### config.mk
export PLATFORM = ihp-sg13g2
export DESIGN_NAME = tube_access_arbiter
export DESIGN_NICKNAME = d
export VERILOG_FILES = /design/src/rtl/tube_bus_pkg.sv /design/src/rtl/rr_arb2.sv /design/src/rtl/tube_access_arbiter.sv
export SDC_FILE = /design/constraint.sdc
export NUM_CORES = 1
export LEC_CHECK = 0
export ABC_AREA = 1
export BUFFER_PORTS_ARGS = -buffer_cell sg13g2_buf_2
export CELL_PAD_IN_SITES_DETAIL_PLACEMENT = 1
export CELL_PAD_IN_SITES_GLOBAL_PLACEMENT = 1
export CORE_UTILIZATION = 41
export DETAILED_ROUTE_END_ITERATION = 7
export PLACE_DENSITY = 0.95
export SYNTH_ARGS = -nofsm -noshare
export SYNTH_HDL_FRONTEND = slang
export SYNTH_SLANG_ARGS = --single-unit
export TNS_END_PERCENT = 20
### constraint.sdc
create_clock -name CLK -period 2 [get_ports CLK]
set_input_delay 0 -clock CLK [delete_from_list [all_inputs] [get_ports CLK]]
set_output_delay 0 -clock CLK [all_outputs]
set_load 0.01 [all_outputs]
### src/rtl/tube_bus_pkg.sv
// tube_bus_pkg: shared widths, arbiter states and tube register offsets
package tube_bus_pkg;
    localparam int ADDR_W = 3;
    localparam int DATA_W = 32;
    localparam logic [2:0] TUBE_WORD_OFS = 3'd0;
    localparam logic [2:0] TUBE2_OFS = 3'd4;
    typedef enum logic [1:0] {IDLE, ISSUE, ACK} state_e;
endpackage

### src/rtl/rr_arb2.sv
// rr_arb2: two-way round-robin picker, favours the port that did not win last
module rr_arb2 (
    input  logic [1:0] eligible_i,
    input  logic       rr_last_i,
    output logic       gnt_valid_o,
    output logic       gnt_id_o
);
    assign gnt_valid_o = |eligible_i;
    assign gnt_id_o = (&eligible_i) ? !rr_last_i : eligible_i[1];
endmodule

### src/rtl/tube_access_arbiter.sv
// tube_access_arbiter: shares the tube register port between CPU bridge and debug loader, rate-limiting writes
module tube_access_arbiter #(
    parameter int MIN_WRITE_GAP = 16,
    parameter int DATA_W = tube_bus_pkg::DATA_W,
    parameter int ADDR_W = tube_bus_pkg::ADDR_W
) (
    input  logic              CLK,
    input  logic              RST_N,
    input  logic              req0,
    input  logic              we0,
    input  logic [ADDR_W-1:0] addr0,
    input  logic [DATA_W-1:0] wd0,
    output logic              ack0,
    output logic [DATA_W-1:0] rd0,
    input  logic              req1,
    input  logic              we1,
    input  logic [ADDR_W-1:0] addr1,
    input  logic [DATA_W-1:0] wd1,
    output logic              ack1,
    output logic [DATA_W-1:0] rd1,
    output logic              dev_WE,
    output logic [ADDR_W-1:0] dev_ADDR,
    output logic [DATA_W-1:0] dev_WD,
    input  logic [DATA_W-1:0] dev_RD,
    output logic              busy
);
    import tube_bus_pkg::*;

    localparam int GW = (MIN_WRITE_GAP > 0) ? $clog2(MIN_WRITE_GAP + 1) : 1;

    state_e            state_q, state_d;
    logic              rr_last_q, rr_last_d;
    logic              gnt_id_q, gnt_id_d;
    logic              cmd_we_q, cmd_we_d;
    logic              dev_we_q, dev_we_d;
    logic              ack0_q, ack0_d, ack1_q, ack1_d;
    logic [GW-1:0]     gap_q, gap_d;
    logic [ADDR_W-1:0] cmd_addr_q, cmd_addr_d;
    logic [DATA_W-1:0] cmd_wd_q, cmd_wd_d;
    logic [DATA_W-1:0] rd0_q, rd0_d, rd1_q, rd1_d;
    logic [1:0]        eligible;
    logic              gnt_valid, gnt_id;

    // a write is only eligible once the previous write's gap has fully elapsed
    assign eligible = {req1 && (!we1 || gap_q == '0), req0 && (!we0 || gap_q == '0)};

    rr_arb2 u_rr (
        .eligible_i (eligible),
        .rr_last_i  (rr_last_q),
        .gnt_valid_o(gnt_valid),
        .gnt_id_o   (gnt_id)
    );

    // state register
    always_ff @(posedge CLK or negedge RST_N)
        if (!RST_N) state_q <= IDLE;
        else state_q <= state_d;

    // next state: IDLE waits for a grant, ISSUE and ACK last one cycle each
    always_comb begin
        state_d = state_q;
        case (state_q)
            IDLE:    state_d = gnt_valid ? ISSUE : IDLE;
            ISSUE:   state_d = ACK;
            default: state_d = IDLE;
        endcase
    end

    // command capture, device strobe, read capture, gap counter and ack generation
    always_comb begin
        rr_last_d  = rr_last_q;
        gnt_id_d   = gnt_id_q;
        cmd_we_d   = cmd_we_q;
        cmd_addr_d = cmd_addr_q;
        cmd_wd_d   = cmd_wd_q;
        rd0_d      = rd0_q;
        rd1_d      = rd1_q;
        gap_d      = (gap_q != '0) ? gap_q - 1'b1 : gap_q;
        dev_we_d   = 1'b0;
        ack0_d     = 1'b0;
        ack1_d     = 1'b0;
        if (state_q == IDLE && gnt_valid) begin
            gnt_id_d   = gnt_id;
            cmd_we_d   = gnt_id ? we1 : we0;
            cmd_addr_d = gnt_id ? addr1 : addr0;
            cmd_wd_d   = gnt_id ? wd1 : wd0;
            dev_we_d   = cmd_we_d;
        end
        if (state_q == ISSUE) begin
            ack0_d = !gnt_id_q;
            ack1_d = gnt_id_q;
            if (cmd_we_q) gap_d = GW'(MIN_WRITE_GAP);
            else if (gnt_id_q) rd1_d = dev_RD;
            else rd0_d = dev_RD;
        end
        if (state_q == ACK) rr_last_d = gnt_id_q;
    end

    // datapath registers; reset aborts any in-flight device write at once
    always_ff @(posedge CLK or negedge RST_N)
        if (!RST_N) begin
            rr_last_q  <= 1'b1;
            gnt_id_q   <= 1'b0;
            cmd_we_q   <= 1'b0;
            cmd_addr_q <= '0;
            cmd_wd_q   <= '0;
            rd0_q      <= '0;
            rd1_q      <= '0;
            gap_q      <= '0;
            dev_we_q   <= 1'b0;
            ack0_q     <= 1'b0;
            ack1_q     <= 1'b0;
        end else begin
            rr_last_q  <= rr_last_d;
            gnt_id_q   <= gnt_id_d;
            cmd_we_q   <= cmd_we_d;
            cmd_addr_q <= cmd_addr_d;
            cmd_wd_q   <= cmd_wd_d;
            rd0_q      <= rd0_d;
            rd1_q      <= rd1_d;
            gap_q      <= gap_d;
            dev_we_q   <= dev_we_d;
            ack0_q     <= ack0_d;
            ack1_q     <= ack1_d;
        end

    assign dev_WE   = dev_we_q;
    assign dev_ADDR = cmd_addr_q;
    assign dev_WD   = cmd_wd_q;
    assign ack0     = ack0_q;
    assign ack1     = ack1_q;
    assign rd0      = rd0_q;
    assign rd1      = rd1_q;
    assign busy     = state_q != IDLE;
endmodule

==> results.toml, run 1 <==
[run_status]
outcome = "complete, but fails checks"
violations = "fanout limit"

[grt]
grt_util_all_layers_pct = 12.6
grt_pass1_wl_mm = 47.3
metal3_usage_pct = 17.1
grt_start_max_net_pins = 17
grt-busiest-layer = "Metal2"
antenna_found_initial = 1
use_metal2_pct = 34.0
grt-ovfl-total = 0
grt_pass1_vias = 5797
grt.metal4_usage_pct = 1.26

[cts]
htree_levels = 4
cts.clk_slew.worst_paths_ns = 0.03
ctsLongestPathBuffers = 2
insertion_delay_ns = 0.30
cts_tree = "done"
root_buffer = "buf_8"
cts_buffers = 17
clock-sinks = 112

[route]
drtAntennaViolNets = 0
drc = 0
drtIter0Drc = 447
drt-total-wl_mm = 32.5
routed_via_density = 5.90
drt-pass1-iter-count = 5
vias = 5685
wl_per_cell_microns = 33.7

[layout]
nets = 1074
ff_latch_area_sq_mm = 0.00549
final_common_cell = "buf_2"
area_growth_pct = 48.2
fillers = 1480
multi_input_area_sq_mm = 0.00275
diodes = 0
final_cells = 964
final_cell_mix = "buf_2, nand2_1, inv_1"
final_layout_size_suffix_gt1_share_pct = 25.0

[yosys]
synth_top_area_share_pct = 59.5
yosysSeqAreaShare_pct = 59.5
avgSynthCellArea_sq_um = 15.4
synth_cells = 600
ys_warn_count = 1
yosysUniqueCellTypes = 18
synth_area_leaders = "dfrbpq_1, nand2_1, nand3_1, inv_1, o21ai_1"
synth_nets = 708
ys_ff_latch = 112
synth_area_leader_cell = "dfrbpq_1"
netlist_area_sq_mm = 0.00923

[critical_path]
arrival_ns = 2.18
crit_type = "reg -> reg"
cp_common_cell = "nand2_1"
crit_path_end_kind = "flop"
cp_cell_sequence = "nor2_2 > nand4_1 > nand2_1 > nand3_1 > nand2_2 > buf_8 > buf_1 > nand2_1 > nand3_1 > dlygate4sd3_1 > nand2_1"
worst-path-buf-inv = 3
crit_fanout = 8
start_kind = "flop"
cp_data_required_time_ns = 2.18
path_delay_family = "simple AND/OR/NAND/NOR gates"
slowest_delay_ns = 0.41
crit_slowest_cell = "dlygate4sd3_1"

[floorplanning]
start_util_pct = 41.8
boundaryPins = 211
taps = 0
die_x_microns = 185
coreArea_sq_mm = 0.0221
row_count = 39
die_h_microns = 185
die_area_sq_mm = 0.0342

[timing]
rsz0062_at_grt = "yes"
final_max_slew_viol_count = 0
hold_viol = 0
setup_viol = 0
timing.slew.headroom_pct = 88.0
tightestPinTransition_ns = 0.301
tns_ns = 0
drv_fanout = 1
min_period_ns = 2.00
period_share_pct = 99.9
max_freq_ghz = 0.501
fin_worst_skew_ns = 0.00414

[power]
powerDensity_mw_per_mm2 = 723
leakage_nw = 526
ir_worst_vdd_mv = 11.0

[min_path]
hp-class = "in -> reg"

[flow_run]
drv_cap = 0

[place]
port_buffers = 210
dp.cells = 844
dp_hpwl_mm = 19.3
gp_congestion = 0.616
## what timing repair did
action                                  CTS  global route
hold buffers                             96             1
setup buffers                             0             6
endpoints found under the setup margin    0            24
resized for setup                         0             5
endpoints found under the hold margin   100             1
## sequential cells by signal, indices dropped and copies added, names as in the netlist
name	cells
dev_WD	32
rd0	32
rd1	32
gap_q	5
dev_ADDR	3
state_q	2
ack0	1
ack1	1
cmd_we_q	1
dev_WE	1
gnt_id_q	1
rr_last_q	1
## cell usage after synthesis
cell      count
inv_1       114
o21ai_1      66
nor3_1        1
nor2_2        1
buf_2         7
a21oi_2       1
buf_4         1
nand2_2       1
and2_1        1
nand2_1     186
nand4_1       1
buf_1        18
a21oi_1       4
inv_4         2
nor2_1        5
buf_8         6
dfrbpq_1    112
nand3_1      73
## worst register-to-register path, stage delays in order (launching register included)
cell           delay (ns)
dfrbpq_1             0.19
nor2_2               0.08
nand4_1              0.17
nand2_1              0.11
nand3_1              0.21
nand2_2              0.15
buf_8                0.12
buf_1                0.17
nand2_1              0.13
nand3_1              0.09
dlygate4sd3_1        0.41
nand2_1              0.05
## kinds of logic (layout without fill, tap and decap cells)
kind of cell           after synthesis  after routing  share of synthesized area [%]
AOI/OAI and AO/OA                   71             71                           7.04
buffers and inverters              148            512                           10.8
DFF                                112            112                           59.5
and+or+nand+nor                    269            269                           22.7
## cell type report
class | instances | area share, %
Clock buffer | 17 | 5.48
Inverter | 116 | 4.70
Multi-Input combinational cell | 340 | 20.1
Sequential cell | 112 | 40.1
Timing Repair Buffer | 379 | 29.6
## power by group
group          internal (mW)  switching (mW)  total (mW)
clock                   1.20           0.638        1.84
combinational           1.32            1.74        3.05
sequential              4.57           0.432        5.00
## per-layer routing
| metal | share of wire, % | wire length, microns |
|---|---|---|
| Metal2 | 55 | 17800 |
| Metal3 | 40 | 12900 |
| Metal4 | 5.5 | 1780 |
| Metal5 | 0 | 0 |
## through the flow
step                power (mW)  hold slack, ns  cell area (sq um)  setup WS [ns]  util (%)
finish                    9.88          0.0210              13700        0.00236      61.9
global route              10.3          0.0240              13700         -0.145      61.9
CTS                       9.62         0.00349              13600         0.0927      61.6
detailed placement        7.50           0.197              11300          0.475      51.1
global placement          7.35           0.194              11300          0.586      51.1
floorplan                 6.16          0.0970               9230          0.930         -
## final timing paths
path	cells past startpoint	endpoint	start	slack, ns
worst max-delay path	11	dev_WD[19]	gap_q[0]	0.002
worst min-delay path	5	dev_WE	we0	0.02
worst max register to register	11	dev_WD[19]	gap_q[0]	0.002
worst min register to register	2	rd1[4]	rd1[4]	0.29
max in group asynchronous	4	rd1[6]	RST_N	1.33
min in group asynchronous	2	rd1[16]	RST_N	0.08
No activity file was read; power rests on OpenSTA's default activity.
==> run 2: changes to the inputs <==
==> constraint.sdc (replaced) <==
create_clock -name CLK -period 2 [get_ports CLK]
set_input_delay 0.2 -clock CLK [delete_from_list [all_inputs] [get_ports CLK]]
set_output_delay 0.2 -clock CLK [all_outputs]
set_load 0.01 [all_outputs]
==> run 2 against run 1 <==
The flow still finishes with violations (fanout limit). Core utilization shrank 7.5 points. Via count decreased by 18%. Sequential power fell by 0.8%. Combinational power is 17% lower. Sequential cell count is the same. Worst hold slack better by 0.073 ns. Clock power is essentially flat. Critical path depth is 1 lower. Maximum frequency rose by 32%. Worst setup slack better by 0.48 ns. Sequential share of layout area is 5.5 points higher. Non-clock buffer count decreased by 104. Critical path type unchanged. Largest power group unchanged.
==> results.toml, run 2 (synthesis gave the netlist of run 1 again) <==
[floorplanning]
start_util_pct = 41.8
die_x_microns = 185
taps = 0
die_area_sq_mm = 0.0342
boundaryPins = 211
coreArea_sq_mm = 0.0221
row_count = 39
die_h_microns = 185

[cts]
insertion_delay_ns = 0.30
ctsLongestPathBuffers = 2
root_buffer = "buf_8"
postCtsHoldBufs = 0
cts_tree = "done"
cts_setup_buffers = 0
cts.clk_slew.worst_paths_ns = 0.03
clock-sinks = 112
ctsResizeCount = 0
htree_levels = 4
cts_buffers = 17

[timing]
max_freq_ghz = 0.660
setup_viol = 0
tns_ns = 0
final_max_slew_viol_count = 0
tightestPinTransition_ns = 0.244
hold_viol = 0
fin_ws_ns = 0.485
rsz0062_at_grt = "no"
fin_worst_skew_ns = 0.00552
timing.slew.headroom_pct = 90.3
period_share_pct = 75.7
drv_fanout = 1
min_period_ns = 1.51

[layout]
ff_latch_area_sq_mm = 0.00549
final_cell_mix = "buf_2, nand2_1, inv_1"
multi_input_area_sq_mm = 0.00275
fillers = 1552
final_core_utilization_pct = 54.4
final_layout_size_suffix_gt1_share_pct = 27.8
nets = 970
final_common_cell = "buf_2"
area_growth_pct = 30.2
final_cells = 860
diodes = 0

[place]
port_buffers = 210
gp_congestion = 0.602
dp_hpwl_mm = 19.6
dp_slack_ns = 0.487
dp.cells = 843

[critical_path]
crit-reg2reg-capture = "dev_WD[17]"
cp_cell_sequence = "nor2_2 > nand4_1 > nand2_1 > nand3_1 > nand2_1 > buf_1 > buf_1 > nand2_1 > nand3_1 > nand2_1"
worstReg2RegStart = "gap_q[0]"
cp_common_cell = "nand2_1"
crit_slowest_cell = "dfrbpq_1"
crit_path_end_kind = "flop"
reg2regPathDepth = 10
start_kind = "flop"
crit_type = "reg -> reg"
path_delay_family = "simple AND/OR/NAND/NOR gates"
crit_start = "gap_q[0]"
arrival_ns = 1.69
slowest_delay_ns = 0.19
worst-path-buf-inv = 2
crit_fanout = 8
r2r_setup_slack_ns = 0.49
cp_data_required_time_ns = 2.17

[route]
drc = 0
metal2_length_mm = 12.5
drt-total-wl_mm = 24.0
maxUsedRoutingLayer = "Metal5"
drtAntennaViolNets = 0
vias = 4681
route.metal4.wl_microns = 222
drtIter0Drc = 184
wl_per_cell_microns = 27.9
drt-pass1-iter-count = 4
routed_via_density = 5.44
wl_metal3_mm = 11.3

[flow_run]
drv_cap = 0

[grt]
antenna_found_initial = 0
grt_start_max_net_pins = 17
grt_pass1_wl_mm = 36.4
grt-ovfl-total = 0
grt_util_all_layers_pct = 9.34
grt_pass1_vias = 5083

[run_status]
outcome = "complete, but fails checks"
violations = "fanout limit"

[power]
switching_share_pct = 26.8
intPower_mw = 6.81
p_switching_mw = 2.49
p_total_mw = 9.30
power_frac_comb_pct = 27.3
seq_power_share_pct = 53.3
pwr-share-clk_pct = 19.4
leakage_nw = 611
ir_worst_vdd_mv = 5.57
powerDensity_mw_per_mm2 = 774

[min_path]
hold_path.startpoint = "dev_RD[4]"
holdPathStages = 3
hp-class = "in -> reg"
whs_endpoint = "rd1[4]"
==> run 2: area by class of cell <==
class / instances / area share (%)
repair buffers: 275 / 19.9
flip-flops and latches: 112 / 45.7
multi-input cells: 340 / 22.9
clock buffers: 17 / 6.24
inverters: 116 / 5.35
==> run 2: through the flow <==
step	area [sq um]	hold WS (ns)
final	12000	0.0943
after global routing	12000	0.0833
after CTS	12000	0.0695
after detailed placement	11300	0.280
after global placement	11300	0.269
after floorplan	9230	0.258
==> run 2: power by group through the flow <==
stage,Combinational (mW),Clock (mW),Sequential [mW]
2_1_floorplan,1.08,0,5.08
3_3_place_gp,2.40,0,4.94
3_5_place_dp,2.54,0,4.97
4_1_cts,2.57,1.84,4.97
5_1_grt,2.82,1.91,5.04
6_report,2.54,1.81,4.96
==> run 2: how the worst max path moves through the flow <==
stage	to	cells past startpoint
2_1_floorplan	dev_WD[16]	9
3_3_place_gp	dev_ADDR[1]	9
4_1_cts	dev_WD[17]	10
5_1_grt	dev_WD[17]	10
3_5_place_dp	dev_WD[17]	10
6_report	dev_WD[17]	10
==> run 2: per-layer routing <==
metal	up-vias	track usage [%]
Metal2	2172	22.6
Metal1	2451	-
Metal3	56	15.4
Metal5	-	0
Metal4	2	0.0393
==> run 2: worst reg2reg max path: stages, from the launching register on <==
cell      delay, ns
dfrbpq_1       0.19
nor2_2         0.08
nand4_1        0.17
nand2_1        0.08
nand3_1        0.18
nand2_1        0.17
buf_1          0.17
buf_1          0.18
nand2_1        0.07
nand3_1        0.05
nand2_1        0.06
==> run 3: changes to the inputs <==
CORE_UTILIZATION = 34   (was 41)
PLACE_DENSITY = 0.88   (was 0.95)
clock period = 1.39 ns   (was 2 ns; I/O delays follow)
==> run 3 against run 2 <==
The run still ends with fanout limit unresolved. Global-route usage shrank 1.3 points. Via count shrank 2.0%. Combinational power grew 46%. Design area grew 1.8%. Clock power grew 45%. Worst setup slack lost 0.36 ns. Cell count grew 1.6%. First-iteration DRC count grew 6.0%. Critical path type unchanged. Critical endpoint is now dev_WD[13].
==> results.toml, run 3 (synthesis gave the netlist of run 1 again) <==
[run_status]
outcome = "complete, but fails checks"
violations = "fanout limit"

[route]
drt-pass1-iter-count = 4
drtIter0Drc = 195
drtAntennaViolNets = 0
drc = 0
wl_per_cell_microns = 27.5
vias = 4587
routed_via_density = 5.25
drt-total-wl_mm = 24.1

[timing]
timing.slew.headroom_pct = 89.3
tightestPinTransition_ns = 0.268
tns_ns = 0
rsz0062_at_grt = "no"
fin_worst_skew_ns = 0.00701
max_freq_ghz = 0.792
drv_fanout = 1
setup_viol = 0
hold_viol = 0
fin_hold_ws_ns = 0.0256
min_period_ns = 1.26
period_share_pct = 90.9
final_max_slew_viol_count = 0

[grt]
grt_pass1_wl_mm = 36.0
grt_util_all_layers_pct = 8.03
antenna_found_initial = 0
grt_pass1_vias = 5030
grt-ovfl-total = 0
grt_start_max_net_pins = 17

[power]
leakage_nw = 888
p_total_mw = 13.4
ir_worst_vdd_mv = 10.4
powerDensity_mw_per_mm2 = 1100

[layout]
final_common_cell = "buf_2"
diodes = 0
final_cell_mix = "buf_2, nand2_1, inv_1"
design_area_sq_mm = 0.0122
final_layout_size_suffix_gt1_share_pct = 29.4
nets = 984
area_growth_pct = 32.6
final_cells = 874

[cts]
ctsLongestPathBuffers = 2
root_buffer = "buf_8"
clock-sinks = 112
htree_levels = 4
cts_tree = "done"
cts_buffers = 17
cts.clk_slew.worst_paths_ns = 0.03
insertion_delay_ns = 0.30

[floorplanning]
die_area_sq_mm = 0.0399
taps = 0
start_util_pct = 34.6
coreArea_sq_mm = 0.0267
die_x_microns = 200
row_count = 43
die_h_microns = 200
boundaryPins = 211

[place]
dp.cells = 854
gp_congestion = 0.558
postPlaceCellArea_sq_mm = 0.0114
port_buffers = 210
dp_hpwl_mm = 19.7

[critical_path]
cp_data_required_time_ns = 1.57
crit_path_end_kind = "flop"
crit_fanout = 8
start_kind = "flop"
crit_type = "reg -> reg"
arrival_ns = 1.44

[flow_run]
drv_cap = 0

[min_path]
hp-class = "in -> reg"
## run 3: worst paths after layout
check	from	endpoint	slack, ns	cells after the start
worst min register to register	rd0[20]	rd0[20]	0.29	2
max in group asynchronous	RST_N	rd0[10]	0.76	3
worst max-delay path	gap_q[0]	dev_WD[13]	0.13	9
min in group asynchronous	RST_N	dev_WD[3]	0.21	2
worst min-delay path	dev_RD[4]	rd0[4]	0.03	3
worst max register to register	gap_q[0]	dev_WD[13]	0.13	9
## run 3: final cells by class
type	instances	area, sq um
fill	1928	14400
sequential	112	5490
multi-input combinational	340	2750
timing repair buffer	289	2600
clock buffer	17	749
inverter	116	642
## run 3: worst max-delay path: stages (launching register included)
cell      delay [ns]
dfrbpq_1        0.19
nor2_2          0.08
nand4_1         0.17
nand2_1         0.08
nand2_2         0.08
a21oi_2         0.11
buf_8           0.11
buf_1           0.15
nand3_1         0.12
nand2_1         0.05
## run 3: repair_timing
action | 4_1_cts | 5_1_grt
hold endpoints to repair | 2 | 0
gates resized for setup | 0 | 13
hold buffers | 2 | 0
endpoints found under the setup margin | 0 | 32
setup buffers | 0 | 1
## run 3: power breakdown
| group | switching [mW] | total [mW] | internal, mW |
|---|---|---|---|
| sequential | 0.543 | 7.11 | 6.57 |
| combinational | 2.10 | 3.70 | 1.60 |
| clock | 0.900 | 2.63 | 1.72 |
## run 3: layer usage
layer / share of wire [%] / GRT usage [%] / routed length (microns) / vias up
Metal3: 46 / 13.1 / 11000 / 43
Metal1: - / - / - / 2482
Metal4: 1.1 / 0 / 267 / 0
Metal5: 0 / 0 / 0 / -
Metal2: 53 / 19.6 / 12800 / 2062
## run 3: per-stage QoR
step | worst slack [ns] | utilization, %
final | 0.127 | 45.8
after global routing | 0.00496 | 45.8
after CTS | 0.0141 | 45.7
after detailed placement | 0.0210 | 42.8
after global placement | 0.115 | 42.8
after floorplan | 0.320 | -
